===== src/rtl/qbert_jump_sequencer.sv =====
// Qbert sprite jump sequencer: latches a start/target cube on iStart and steps the sprite
// once per LCD frame along a linear path with a parabolic lift. Define QBERT_JUMP_QUEUE_EN to hold one pending request.
module qbert_jump_sequencer #(
    parameter int X_W   = 11,
    parameter int Y_W   = 10,
    parameter int STEPS = 16,
    parameter int LIFT  = 32
) (
    input  logic           iCLK,
    input  logic           iRST_n,
    input  logic           iNewFrame,
    input  logic           iStart,
    input  logic [X_W-1:0] iX0,
    input  logic [Y_W-1:0] iY0,
    input  logic [X_W-1:0] iX1,
    input  logic [Y_W-1:0] iY1,
    output logic [X_W-1:0] oX,
    output logic [Y_W-1:0] oY,
    output logic [6:0]     oStep,
    output logic           oBusy,
    output logic           oDone
);

    localparam int LOG2 = $clog2(STEPS);
    localparam int PXW  = X_W + 9;
    localparam int PYW  = Y_W + 9;
    localparam int KKW  = 13;
    localparam logic signed [31:0] X_MAX = 32'((1 << X_W) - 1);
    localparam logic signed [31:0] Y_MAX = 32'((1 << Y_W) - 1);
    localparam logic [6:0]         K_LAST = 7'(STEPS);

    typedef enum logic [1:0] {
        S_IDLE  = 2'd0,
        S_ARMED = 2'd1,
        S_MOVE  = 2'd2,
        S_LAND  = 2'd3
    } state_t;

    state_t                state_q;
    logic [X_W-1:0]        x0_q;
    logic [X_W-1:0]        x1_q;
    logic [Y_W-1:0]        y0_q;
    logic [Y_W-1:0]        y1_q;
    logic [X_W-1:0]        x_q;
    logic [Y_W-1:0]        y_q;
    logic [6:0]            k_q;
    logic [6:0]            k_next;
    logic signed [PXW-1:0] prod_x_q;
    logic signed [PXW-1:0] prod_x_d;
    logic signed [PYW-1:0] prod_y_q;
    logic signed [PYW-1:0] prod_y_d;
    logic [KKW-1:0]        kk_q;
    logic [KKW-1:0]        kk_d;
    logic                  upd_q;
    logic                  busy_q;
    logic                  done_q;

    logic signed [X_W:0]   dx_w;
    logic signed [Y_W:0]   dy_w;
    logic signed [31:0]    x_sum;
    logic signed [31:0]    y_sum;
    logic [31:0]           lift_u;
    logic [X_W-1:0]        x_clamp;
    logic [Y_W-1:0]        y_clamp;

`ifdef QBERT_JUMP_QUEUE_EN
    logic                  q_vld_q;
    logic [X_W-1:0]        q_x0_q;
    logic [X_W-1:0]        q_x1_q;
    logic [Y_W-1:0]        q_y0_q;
    logic [Y_W-1:0]        q_y1_q;
`endif

    // iStart is a one-cycle request with no ready: it is taken in IDLE, otherwise it is
    // dropped (or parked in the one-entry queue when that is built in).

    // Stage 1 (on the frame pulse): next step index and the signed products for it.
    assign k_next   = (state_q == S_ARMED) ? 7'd1 : k_q + 7'd1;
    assign dx_w     = $signed({1'b0, x1_q}) - $signed({1'b0, x0_q});
    assign dy_w     = $signed({1'b0, y1_q}) - $signed({1'b0, y0_q});
    assign prod_x_d = PXW'(dx_w) * PXW'($signed({1'b0, k_next}));
    assign prod_y_d = PYW'(dy_w) * PYW'($signed({1'b0, k_next}));
    assign kk_d     = KKW'(k_next) * (KKW'(STEPS) - KKW'(k_next));

    // Stage 2: arithmetic shifts floor toward -inf, so negative moves round down.
    assign lift_u = (32'(LIFT) * 32'd4 * 32'(kk_q)) >> (2 * LOG2);
    assign x_sum  = 32'($signed({1'b0, x0_q})) + 32'(prod_x_q >>> LOG2);
    assign y_sum  = 32'($signed({1'b0, y0_q})) + 32'(prod_y_q >>> LOG2) - $signed(lift_u);

    always_comb begin
        x_clamp = x_sum[X_W-1:0];
        y_clamp = y_sum[Y_W-1:0];
        if (x_sum < 0) begin
            x_clamp = '0;
        end else if (x_sum > X_MAX) begin
            x_clamp = '1;
        end
        if (y_sum < 0) begin
            y_clamp = '0;
        end else if (y_sum > Y_MAX) begin
            y_clamp = '1;
        end
    end

    always_ff @(posedge iCLK or negedge iRST_n) begin
        if (!iRST_n) begin
            state_q  <= S_IDLE;
            x0_q     <= '0;
            x1_q     <= '0;
            y0_q     <= '0;
            y1_q     <= '0;
            x_q      <= '0;
            y_q      <= '0;
            k_q      <= '0;
            prod_x_q <= '0;
            prod_y_q <= '0;
            kk_q     <= '0;
            upd_q    <= 1'b0;
            busy_q   <= 1'b0;
            done_q   <= 1'b0;
`ifdef QBERT_JUMP_QUEUE_EN
            q_vld_q  <= 1'b0;
            q_x0_q   <= '0;
            q_x1_q   <= '0;
            q_y0_q   <= '0;
            q_y1_q   <= '0;
`endif
        end else begin
            done_q <= 1'b0;
            upd_q  <= 1'b0;
            case (state_q)
                S_IDLE: begin
                    x_q <= iX0;
                    y_q <= iY0;
                    if (iStart) begin
                        x0_q    <= iX0;
                        y0_q    <= iY0;
                        x1_q    <= iX1;
                        y1_q    <= iY1;
                        k_q     <= '0;
                        busy_q  <= 1'b1;
                        state_q <= S_ARMED;
                    end
                end
                S_ARMED, S_MOVE: begin
                    if (upd_q) begin
                        x_q <= x_clamp;
                        y_q <= y_clamp;
                    end
                    if (iNewFrame) begin
                        k_q      <= k_next;
                        prod_x_q <= prod_x_d;
                        prod_y_q <= prod_y_d;
                        kk_q     <= kk_d;
                        upd_q    <= 1'b1;
                        state_q  <= (k_next == K_LAST) ? S_LAND : S_MOVE;
                    end
                end
                S_LAND: begin
                    // The landing point is forced to the latched target, not recomputed.
                    x_q    <= x1_q;
                    y_q    <= y1_q;
                    done_q <= 1'b1;
`ifdef QBERT_JUMP_QUEUE_EN
                    if (iStart) begin
                        x0_q    <= iX0;
                        y0_q    <= iY0;
                        x1_q    <= iX1;
                        y1_q    <= iY1;
                        k_q     <= '0;
                        q_vld_q <= 1'b0;
                        state_q <= S_ARMED;
                    end else if (q_vld_q) begin
                        x0_q    <= q_x0_q;
                        y0_q    <= q_y0_q;
                        x1_q    <= q_x1_q;
                        y1_q    <= q_y1_q;
                        k_q     <= '0;
                        q_vld_q <= 1'b0;
                        state_q <= S_ARMED;
                    end else begin
                        busy_q  <= 1'b0;
                        state_q <= S_IDLE;
                    end
`else
                    busy_q  <= 1'b0;
                    state_q <= S_IDLE;
`endif
                end
                default: begin
                    state_q <= S_IDLE;
                end
            endcase
`ifdef QBERT_JUMP_QUEUE_EN
            if (iStart && (state_q == S_ARMED || state_q == S_MOVE)) begin
                q_vld_q <= 1'b1;
                q_x0_q  <= iX0;
                q_y0_q  <= iY0;
                q_x1_q  <= iX1;
                q_y1_q  <= iY1;
            end
`endif
        end
    end

    assign oX    = x_q;
    assign oY    = y_q;
    assign oStep = k_q;
    assign oBusy = busy_q;
    assign oDone = done_q;

endmodule

===== config.mk =====
export PLATFORM = asap7
export DESIGN_NAME = qbert_jump_sequencer
export DESIGN_NICKNAME = d
export VERILOG_FILES = /design/src/rtl/qbert_jump_sequencer.sv
export SDC_FILE = /design/constraint.sdc
export NUM_CORES = 1
export LEC_CHECK = 0
export BUFFER_PORTS_ARGS = -buffer_cell BUFx2_ASAP7_75t_R
export CORE_MARGIN = 1.2
export CORE_UTILIZATION = 53
export CORNER = TC
export CTS_BUF_LIST = BUFx8_ASAP7_75t_R
export DETAILED_ROUTE_END_ITERATION = 10
export GPL_TIMING_DRIVEN = 0
export PLACE_DENSITY = 0.75
export SYNTH_ARGS = -nofsm -noshare
export SYNTH_HDL_FRONTEND = slang
export SYNTH_SLANG_ARGS = --single-unit
export TNS_END_PERCENT = 50

===== constraint.sdc =====
# times in ps, capacitances in fF
create_clock -name iCLK -period 2220 [get_ports iCLK]
set_input_delay 0 -clock iCLK [delete_from_list [all_inputs] [get_ports iCLK]]
set_output_delay 0 -clock iCLK [all_outputs]
set_load 3 [all_outputs]

==> summary by stage, run 1 <==
Run status
The run finished with clean final reports.

Synthesis
The total standard cell area after synthesis is 216 um^2. The synthesis-stage register bit count is 118. The average instance in the mapped netlist occupies 0.124 um^2. The sequential share of the synthesized area is 20.8%.

The synthesized netlist devotes 14.9% of its cell area to XOR and XNOR gates. The number of library cell types mapped by synthesis is 47. The synthesized netlist devotes 19.7% of its cell area to adder and majority cells.

The compound-gate portion of the synthesized area is 15.6%. After synthesis, the largest family of logic cells by area is adder cells. The number of warnings printed during yosys synthesis is 1.

Summing the areas of all and, or, nand and nor instances in the mapped netlist gives 19.6% of the synthesized area. Counting every instance in the synthesized netlist gives 1732.

Worst setup path
The endpoint arrival time on the critical path is 1104 ps. The critical-path cell with the highest stage delay is DFFASRHQNx1. The launching instance or port of the critical path is oStep[2]$_DFFE_PN0P_. The worst flop-to-flop path startpoint is oStep[2]$_DFFE_PN0P_.

The most frequent cell on the critical path is MAJx2. The slack of the worst reg-to-reg path is 1162 ps. At the worst endpoint, the required time is 2266 ps. The class of the most critical setup path is register to register.

The critical path's largest stage delay is 75 ps. The reg-to-reg endpoint is prod_x_q[18]$_DFFE_PN0P_. The cell family contributing the most delay on the critical path is adder cells. The critical path capture point is prod_x_q[18]$_DFFE_PN0P_. In this run the number of cells on the critical path is 27. The worst setup path is launched from a register. In this run the worst path has a maximum fanout of 10. The worst-case reg-to-reg path depth is 27. The type of destination of the critical path is a register. The number of buffers and inverters on the critical path is 5.

Final layout
The number of nets in the finished design is 2260. The area added between synthesis and finish is 13.3%. In the layout the commonest cells are 310 x INVx1, 264 x BUFx2, 163 x AND2x2, 155 x FAx1, 144 x XNOR2x2. The fraction of layout cells with a size suffix above 1 is 42.4%.

The number of diodes added for antenna fixing is 0. The filler cells instantiated in the layout total 2006. Leaving out fill and tap cells, the most frequent cell in the layout is INVx1.

CTS
The cell at the root of the clock tree is BUFx8. The clock reaches the later pin of the worst-skew pair after 67 ps. No sink is reached through more buffers than the 2 on the longest clock path. The buffers inserted during post-CTS setup optimization is 0. The clock drives 118 sinks. The hold buffer count at CTS is 115. The H-tree was split into 4 levels. Gates resized during post-CTS repair numbered 0. The CTS buffer count is 17. The TritonCTS clock tree is done. After clock tree synthesis, the clock-pin slew on the worst setup and hold paths is 18 ps.

Job
The number of maximum-capacitance violations is 0.

Routing
The first TritonRoute pass finished after 4 iterations. The number of vias in the routed layout is 16000. Dividing the detail-routed via count by the number of cells gives 7.22. After the first detailed-routing iteration, the DRC count stood at 382. The final routed wirelength across all metal layers is 4900 um.

After detailed routing, the average wire length per cell comes to 2.21 um. After detailed routing, the number of remaining DRC violations is 0. The antenna violation net count after detailed routing is 0.

Floorplan
The number of rows created at floorplan is 74. The die span in y is 22.6 um. In this run the count of I/O pins placed on the die edge is 76. The core region is 401 um^2. The initial cell density of the core is 53.7%.

The floorplan step set the die width to 22.6 um. The die covers 509 um^2.

Global route
The number of global-route vias before repair was 15000. The combined global-route utilization of all metal layers is 11.8%. The first global-routing pass estimated 7730 um of wire.

For this run the aggregate overflow at the end of global routing stands at 0. Entering global routing, the biggest net connects 57 pins.

Placed design
The half-perimeter wire length after placement is 3870 um. Routability-driven placement finished with a final weighted congestion of 0.635. In this run the tool buffered the top-level ports with 74 buffer cells.

Timing
Setup repair after global routing left no endpoint under its margin. Of the available clock period, the critical path in the final layout requires 47.7%. The final number of max-transition violations is 0. For this run, the top clock speed supported by timing is 945 MHz. The total of endpoints with negative setup slack in the final report is 0. The shortest clock period the worst path allows after layout is 1058 ps. The relative slew slack is 62.1%.

For the pin with the worst max-slew slack, the measured transition is 121 ps. The number of endpoints with negative hold slack in the final report is 0. On the final layout, the worst clock skew is 6.37 ps. The sum of negative setup slack is 0 ps.

Hold path
The path category of the worst min-delay check is primary input to register.
==> per-stage QoR <==
stage | instance area (um^2) | util (%) | hold slack (ps) | std cells | setup slack (ps)
CTS | 244 | 60.9 | 0.296 | 2220 | 1172
detailed placement | 231 | 57.6 | 12.1 | 2073 | 1179
global route | 244 | 60.9 | 1.10 | 2220 | 1126
floorplan | 221 | - | -21.2 | 1849 | 1243
finish | 244 | 60.9 | 3.88 | 2220 | 1162
global placement | 230 | 57.4 | 24.9 | 2071 | 1185
==> synthesized netlist by cell type (all sizes together) <==
cell,instances,area [um^2]
OA211,26,3.03
OR5,3,0.350
OA21,63,6.43
OR2,28,2.45
OAI21,16,1.87
AO32,8,0.933
XOR2,49,7.87
AO222,1,0.175
INV,316,14.0
AND3,72,6.30
NOR2,57,4.99
NAND3,1,0.160
NOR3,4,0.642
AOI221,2,0.408
XNOR2,150,24.1
AND5,3,0.350
TIEHI,1,0.0437
AO211,2,0.467
AOI211,1,0.175
AO33,1,0.146
AO22,11,1.44
AO221,26,3.79
AOI21,20,2.33
OA22,3,0.437
MAJ,83,10.9
DFFASRHQN,118,44.7
NAND2,97,8.60
BUF,84,6.47
AND2,163,14.3
AOI22,15,2.19
OR4,9,0.919
OAI22,3,0.437
AND4,7,0.714
FA,155,31.6
OR3,28,2.46
AO21,106,9.29
==> logic make-up (layout without fill, tap and decap cells) <==
kind of cell               after synthesis  count (layout)
xor gates and xnor gates               199             199
adders and majority gates              238             238
AOI/OAI and AO/OA                      304             304
other                                    1             118
DFF                                    118             118
and+or+nand+nor                        472             472
buffers and inverters                  400             623
==> layer usage <==
| layer | GRT usage (%) | routed length (um) | share of wire (%) | vias to the layer above |
|---|---|---|---|---|
| M5 | 2.60 | 108 | 2.2 | 0 |
| M1 | - | - | - | 5706 |
| M2 | 27.6 | 1680 | 34 | 9104 |
| M6 | 0 | 0 | 0 | 0 |
| M7 | 0 | 0 | 0 | - |
| M4 | 2.55 | 584 | 12 | 85 |
| M3 | 24.8 | 2530 | 52 | 1139 |
==> registers in the layout, summed over array words and instances, names as in the netlist, 11 cells and up <==
signal,count
prod_y_q,15
prod_x_q,16
x0_q,11
kk_q,12
x1_q,11
oX,11
==> how the worst min path moves through the flow <==
stage	cells past startpoint	startpoint	slack, ps	to
after floorplan	0	iRST_n	-21	kk_q[10]$_DFFE_PN0P_
after global placement	2	iX1[0]	25	x1_q[0]$_DFFE_PN0P_
after detailed placement	1	iRST_n	12	oY[9]$_DFFE_PN0P_
after CTS	5	iY1[4]	0.3	y1_q[4]$_DFFE_PN0P_
after global routing	5	iY1[3]	1	y1_q[3]$_DFFE_PN0P_
final	5	iY1[4]	4	y1_q[4]$_DFFE_PN0P_
==> worst register-to-register path, stage delays in order (launching register included) <==
cell,delay (ps)
DFFASRHQNx1,75
BUFx3,38
OR4x1,53
OR2x2,31
XNOR2x2,42
AND2x2,37
BUFx2,39
BUFx2,44
NAND2x1,25
XNOR2x2,43
FAx1,45
INVx1,22
FAx1,42
INVx1,20
FAx1,74
MAJx2,47
MAJx2,30
MAJx2,31
MAJx2,30
MAJx2,33
OR3x1,30
OA211x2,42
MAJx2,31
MAJx2,32
MAJx2,30
MAJx2,28
XNOR2x2,28
AO21x1,18
==> area by class of cell <==
type / count / area (um^2) / area share, %
Clock inverter: 14 / 1.46 / 0.597
Sequential cell: 118 / 44.7 / 18.3
Buffer: 84 / 6.47 / 2.65
Tap cell: 148 / 4.32 / 1.77
Inverter: 316 / 14.0 / 5.72
Clock buffer: 18 / 3.15 / 1.29
Timing Repair Buffer: 191 / 14.7 / 6.01
Tie cell: 118 / 5.16 / 2.11
Multi-Input combinational cell: 1213 / 150 / 61.5
Power of run 1 is left out: the tool's default activity adds up to more than one toggle a clock period on the data nets, which glitch-free logic cannot reach.
==> run 2, diff against run 1 <==
- PLACE_DENSITY: 0.75 -> 0.78
- clock period: 2220 -> 878 ps (I/O delays scaled with it)
==> run 2 against run 1 <==
  * Worst setup slack got worse by 1300 ps
  * Global-route usage rose by 0.13 points
  * The run now ends with negative setup slack unresolved
  * Register-to-register slack got worse by 1300 ps
  * Critical path type unchanged
  * Die area did not move
  * Highest routed layer is now M6
  * Largest cell class unchanged
==> summary by stage, run 2 (synthesis gave the netlist of run 1 again) <==
Routing
For this run, design rule violations remaining after detail routing come to 0. Once detail routing completed, the nets flagged for antenna violations numbered 0. The final routed wirelength across all metal layers is 5010 um. The detailed router placed 16300 vias in this run.

The first-iteration detailed-routing DRC count is 352. The length of the first detailed-routing pass in iterations is 6. The average vias per placed instance is 7.10.

The detailed-route wire length per cell is 2.19 um.

Final layout
The register with the most flip-flops in the layout has 16 of them. The final design area excluding fillers is 253 um^2. The number of diodes added for antenna fixing is 0. Cells fill 63.0% of the core in the end. The number of nets in the finished design is 2331. The area added between synthesis and finish is 17.3%. The library cell used most frequently in the layout, excluding fill and tap cells, is INVx1. The fraction of layout cells with a size suffix above 1 is 44.7%. The register with the most flip-flops in the final layout is prod_x_q. In the layout the commonest cells are 308 x INVx1, 232 x BUFx2, 155 x FAx1, 153 x AND2x2, 144 x XNOR2x2.

The largest registers in the layout are prod_x_q x16, prod_y_q x15, kk_q x12.

Timing
The actual transition at the worst max-transition pin is 121 ps. The timing-limited maximum frequency is 1030 MHz. The final worst-path setup slack is -95.0 ps. Setup repair after global routing could not meet its margin everywhere. The worst hold slack across all endpoints is 3.61 ps. The total of endpoints with negative setup slack in the final report is 5. The final number of max-transition violations came to 0. In this run the tightest slew margin relative to its limit is 62.2%. Between clock sinks in the finished design, the worst skew comes to 5.29 ps.

The shortest clock period the worst path allows after layout is 973 ps. The number of endpoints with negative hold slack in the final report is 0. The post-route fraction of the period consumed by the critical path is 111%.

Worst setup path
Setup slack on the worst reg-to-reg path comes out at -95 ps. The critical path capture point is prod_x_q[18]$_DFFE_PN0P_. The critical path's largest stage delay is 77 ps. The launching instance or port of the critical path is x1_q[0]$_DFFE_PN0P_. The worst setup path is captured at a register. The setup path with the least slack is of type register to register. The reg-to-reg endpoint is prod_x_q[18]$_DFFE_PN0P_. STA puts the critical path data arrival time at 1020 ps. The worst setup path is launched from a register. The most frequent cell on the critical path is MAJx2. On the critical path, the stage with the largest delay is an instance of DFFASRHQNx1.

The worst flop-to-flop path startpoint is x1_q[0]$_DFFE_PN0P_. The required time of the critical path is 925 ps. The worst-case reg-to-reg path depth is 28. The biggest fanout along the worst timing path is 5.

CTS
The clock-pin slew reported for the worst setup and hold paths after clock tree synthesis is 15 ps. The insertion delay to the later sink of the worst-skew pair is 67 ps. TritonCTS built the clock tree.

No sink is reached through more buffers than the 2 on the longest clock path. The cell at the root of the clock tree is BUFx8. The number of clock buffers added by TritonCTS is 17. The clock drives 118 sinks. The H-tree was split into 4 levels.

Job
The tool flagged a number of max-cap violations equal to 0.

Floorplan
76 I/O pins were placed. The initial cell density of the core is 53.7%. The die is 22.6 um wide.

The die covers 509 um^2. The die is 22.6 um tall. The number of rows created at floorplan is 74. The core area is 401 um^2.

Run status
The final reports fail on negative setup slack. The run finished, with violations left.

Global route
The pin count of the biggest net entering global routing is 56. Global routing consumed, over all layers together, 12.0% of the routing resources. The first-pass GRT wire length is 7810 um. The number of global-route vias before repair is 15200. The overall overflow remaining after global route is 0.

Placed design
The count of input and output buffers is 74. At the end of routability-driven placement, the weighted congestion stood at 0.648. The half-perimeter wire length after placement is 3850 um.

Once placement finished, the instance area stood at 231 um^2.

Hold path
The min-delay analysis places its worst path in the category primary input to asynchronous set/reset pin.
run 2: per-stage QoR:
stage / instances / TNS [ps] / setup WS (ps)
final: 2290 / -272 / -95.0
after global routing: 2290 / -498 / -123
after CTS: 2264 / -217 / -93.1
after detailed placement: 2073 / -979 / -164
after global placement: 2071 / -857 / -156
after floorplan: 1849 / -197 / -84.6
run 2: worst min-delay path by stage:
stage	depth (start not counted)	to	slack [ps]
global placement	2	x1_q[0]$_DFFE_PN0P_	25
global route	5	y1_q[4]$_DFFE_PN0P_	1
finish	5	prod_y_q[11]$_DFFE_PN0P_	4
floorplan	0	kk_q[10]$_DFFE_PN0P_	-21
detailed placement	1	oY[9]$_DFFE_PN0P_	12
CTS	5	x1_q[9]$_DFFE_PN0P_	2
run 2: timing repair:
action,in CTS,in global routing
setup endpoints to repair,14,12
resized for setup,36,28
hold buffers,103,0
pin swaps,60,36
hold endpoints to repair,185,0
setup buffers,59,26
run 2: worst max-delay path, delay by kind of cell (launching register included):
kind	cells	cell delay (ps)
adders and majority gates	17	585
buffers and inverters	4	72
xor gates and xnor gates	2	68
and+or+nand+nor	2	59
DFF	1	77
AOI/OAI and AO/OA	3	88
run 2: area by class of cell:
class,count,area [um^2]
tie,118,5.16
fill,1890,149
multi-input combinational,1213,151
tap,148,4.32
inverter,316,14.1
timing repair buffer,264,21.2
sequential,118,44.7
clock buffer,20,3.50
clock inverter,11,0.729
buffer,82,7.61
run 2: routing by layer:
layer / global-route usage, % / routed length [um]
M6: 0 / 5
M3: 25.3 / 2580
M4: 2.66 / 701
M2: 27.6 / 1600
M5: 2.57 / 133
M7: 0 / 0
Power of run 2 is left out for the same reason.
==> run 3, diff against run 2 <==
- CORE_ASPECT_RATIO: default -> 1.25
==> run 3 against run 2 <==
  * The flow still finishes with violations (negative setup slack)
  * Final area is 0.44% higher
  * Global-route usage shrank 0.098 points
  * Die area rose by 0.12%
  * Fmax grew 0.30%
  * First-iteration DRC count up 3.4%
  * Flip-flop and latch count stayed put
  * Non-clock buffer count is 7 higher
==> summary by stage, run 3 (synthesis gave the netlist of run 1 again) <==
Floorplan
The floorplan die area is 510 um^2. The die span in y is 24.9 um. The overall die width is 20.4 um. The core area is 398 um^2. The total I/O pin count is 76. The initial cell density of the core is 54.1%.

The number of rows created at floorplan is 82.

Global route
The pin count of the biggest net entering global routing is 44. Global routing consumed, over all layers together, 11.9% of the routing resources. For this run the aggregate overflow at the end of global routing stands at 0. The first-pass GRT wire length is 7760 um. The number of global-route vias before repair is 15400.

CTS
CTS saw 118 sinks. The buffer depth of the longest clock path is 2. The CTS buffer count is 17. The number of H-tree branching levels is 4. TritonCTS built the clock tree. The insertion delay to the later sink of the worst-skew pair is 67 ps. After clock tree synthesis, the clock-pin slew on the worst setup and hold paths is 17 ps. The cell at the root of the clock tree is BUFx8.

Worst setup path
In this run the critical register-to-register path is launched from x0_q[0]$_DFFE_PN0P_. The most frequent cell on the critical path is MAJx2. The type of destination of the critical path is a register. The critical path starts at x0_q[0]$_DFFE_PN0P_. For this run, the slowest stage of the critical path takes 66 ps. The critical-path cell with the highest stage delay is FAx1. STA puts the critical path data arrival time at 1016 ps.

In this run the worst path has a maximum fanout of 9. At the worst endpoint, the required time is 924 ps. The kind of start point of the critical path is a register. The class of the most critical setup path is register to register.

Final layout
Summing all multi-input logic gate instances after layout gives 151 um^2. The register with the most flip-flops in the layout has 16 of them. Cells with a size suffix above 1 make up 45.0% of the layout. The number of diodes added for antenna fixing is 0. The largest registers in the layout are prod_x_q x16, prod_y_q x15, kk_q x12. For this run, the number of standard cells in the final layout without fillers is 2314. The number of filler instances in the final layout is 1908. In the layout the commonest cells are 307 x INVx1, 234 x BUFx2, 155 x AND2x2, 155 x FAx1, 144 x XNOR2x2.

Relative to the synthesized area, the layout overhead comes to 17.8%. Across the whole layout, storage elements account for 44.7 um^2. The most common cell after layout, fill and taps aside is INVx1.

More flip-flops sit in one register than any other, and that register is prod_x_q. At the end of the flow, the number of nets in the layout was 2338.

Hold path
The worst hold path begins at iX1[4]. The worst hold path belongs to the class primary input to register.

Routing
After detailed routing, the number of remaining DRC violations is 0. The first routing iteration left 364 violations. The antenna violation net count after detailed routing is 0. The final routed wirelength across all metal layers is 4970 um.

The average vias per placed instance is 7.08. After detailed routing, the average wire length per cell comes to 2.15 um. For this run, the detailed router's first-pass iteration total came to 4.

Summing over every cut layer, the via total after detailed routing is 16400.

Timing
For the pin with the worst max-slew slack, the measured transition is 177 ps. The relative slew slack is 44.5%. The final critical path takes up 110% of the cycle.

Setup violations remaining at the end of the flow were counted as 4. The number of endpoints with negative hold slack in the final report is 0. The final worst-path setup slack is -92.2 ps. Subtracting the final worst setup slack from the clock period gives 970 ps. The timing-limited maximum frequency is 1030 MHz.

The sum of negative setup slack is -246 ps. The post-route clock skew is 6.68 ps. Setup repair after global routing could not meet its margin everywhere. The final number of max-transition violations is 0.

Placed design
The weighted congestion reported at the end of routability-driven placement is 0.602. After legalization and detailed placement, the total HPWL measured 3860 um. During placement, the flow inserted port buffers numbering 74.

The count of placed standard cells including taps is 2089.

Run status
The flow ran to the end, but the final reports show violations. The checks that failed: negative setup slack.

Job
Max-cap violations in this run came to 0.
-- run 3: cell type report --
type                            instances  share of cell area, %
Timing Repair Buffer                  271                   8.55
Inverter                              316                   5.55
Tie cell                              118                   2.03
Sequential cell                       118                   17.6
Clock buffer                           18                   1.24
Tap cell                              164                   1.88
Multi-Input combinational cell       1213                   59.6
Buffer                                 82                   2.95
Clock inverter                         14                  0.569
-- run 3: final timing paths --
path                                                 end  slack, ps  cells past startpoint
worst max register to register  prod_x_q[18]$_DFFE_PN0P_        -92                     28
worst min-delay path                 x1_q[4]$_DFFE_PN0P_          4                      5
max in group asynchronous        prod_x_q[9]$_DFFE_PN0P_        789                      7
worst min register to register         oBusy$_DFFE_PN0P_         57                      1
min in group asynchronous            kk_q[7]$_DFFE_PN0P_         20                      6
worst max-delay path            prod_x_q[18]$_DFFE_PN0P_        -92                     28
-- run 3: repair_timing --
action / in CTS / in global routing
hold buffers: 104 / 0
pin swaps: 43 / 53
cloned: 0 / 0
setup buffers: 55 / 36
endpoints found under the setup margin: 15 / 11
endpoints found under the hold margin: 105 / 0
gates resized for setup: 34 / 28
-- run 3: per-stage QoR --
stage | setup slack [ps] | cell area (um^2) | util [%] | hold slack (ps)
2_1_floorplan | -84.6 | 221 | - | -21.2
3_3_place_gp | -156 | 231 | 58.0 | 24.7
3_5_place_dp | -175 | 232 | 58.2 | 23.8
4_1_cts | -81.6 | 250 | 62.7 | 1.03
5_1_grt | -125 | 254 | 63.8 | 0.837
6_report | -92.2 | 254 | 63.8 | 3.78
-- run 3: metal layers --
layer | track usage [%] | routed length [um] | vias to the layer above
M7 | 0 | 0 | -
M6 | 0 | 0 | 0
M5 | 3.09 | 156 | 2
M4 | 2.16 | 607 | 125
M3 | 26.4 | 2700 | 1191
M2 | 25.7 | 1510 | 9207
M1 | - | - | 5860
-- run 3: worst max-delay path: cells and delay by family, from the launching register on --
| family | cells | cell delay [ps] |
|---|---|---|
| flops | 1 | 61 |
| simple gates | 5 | 137 |
| xor+xnor | 1 | 28 |
| compound gates | 4 | 119 |
| fa+ha+maj | 13 | 500 |
| buf+inv | 5 | 98 |
Power of run 3 is left out for the same reason.
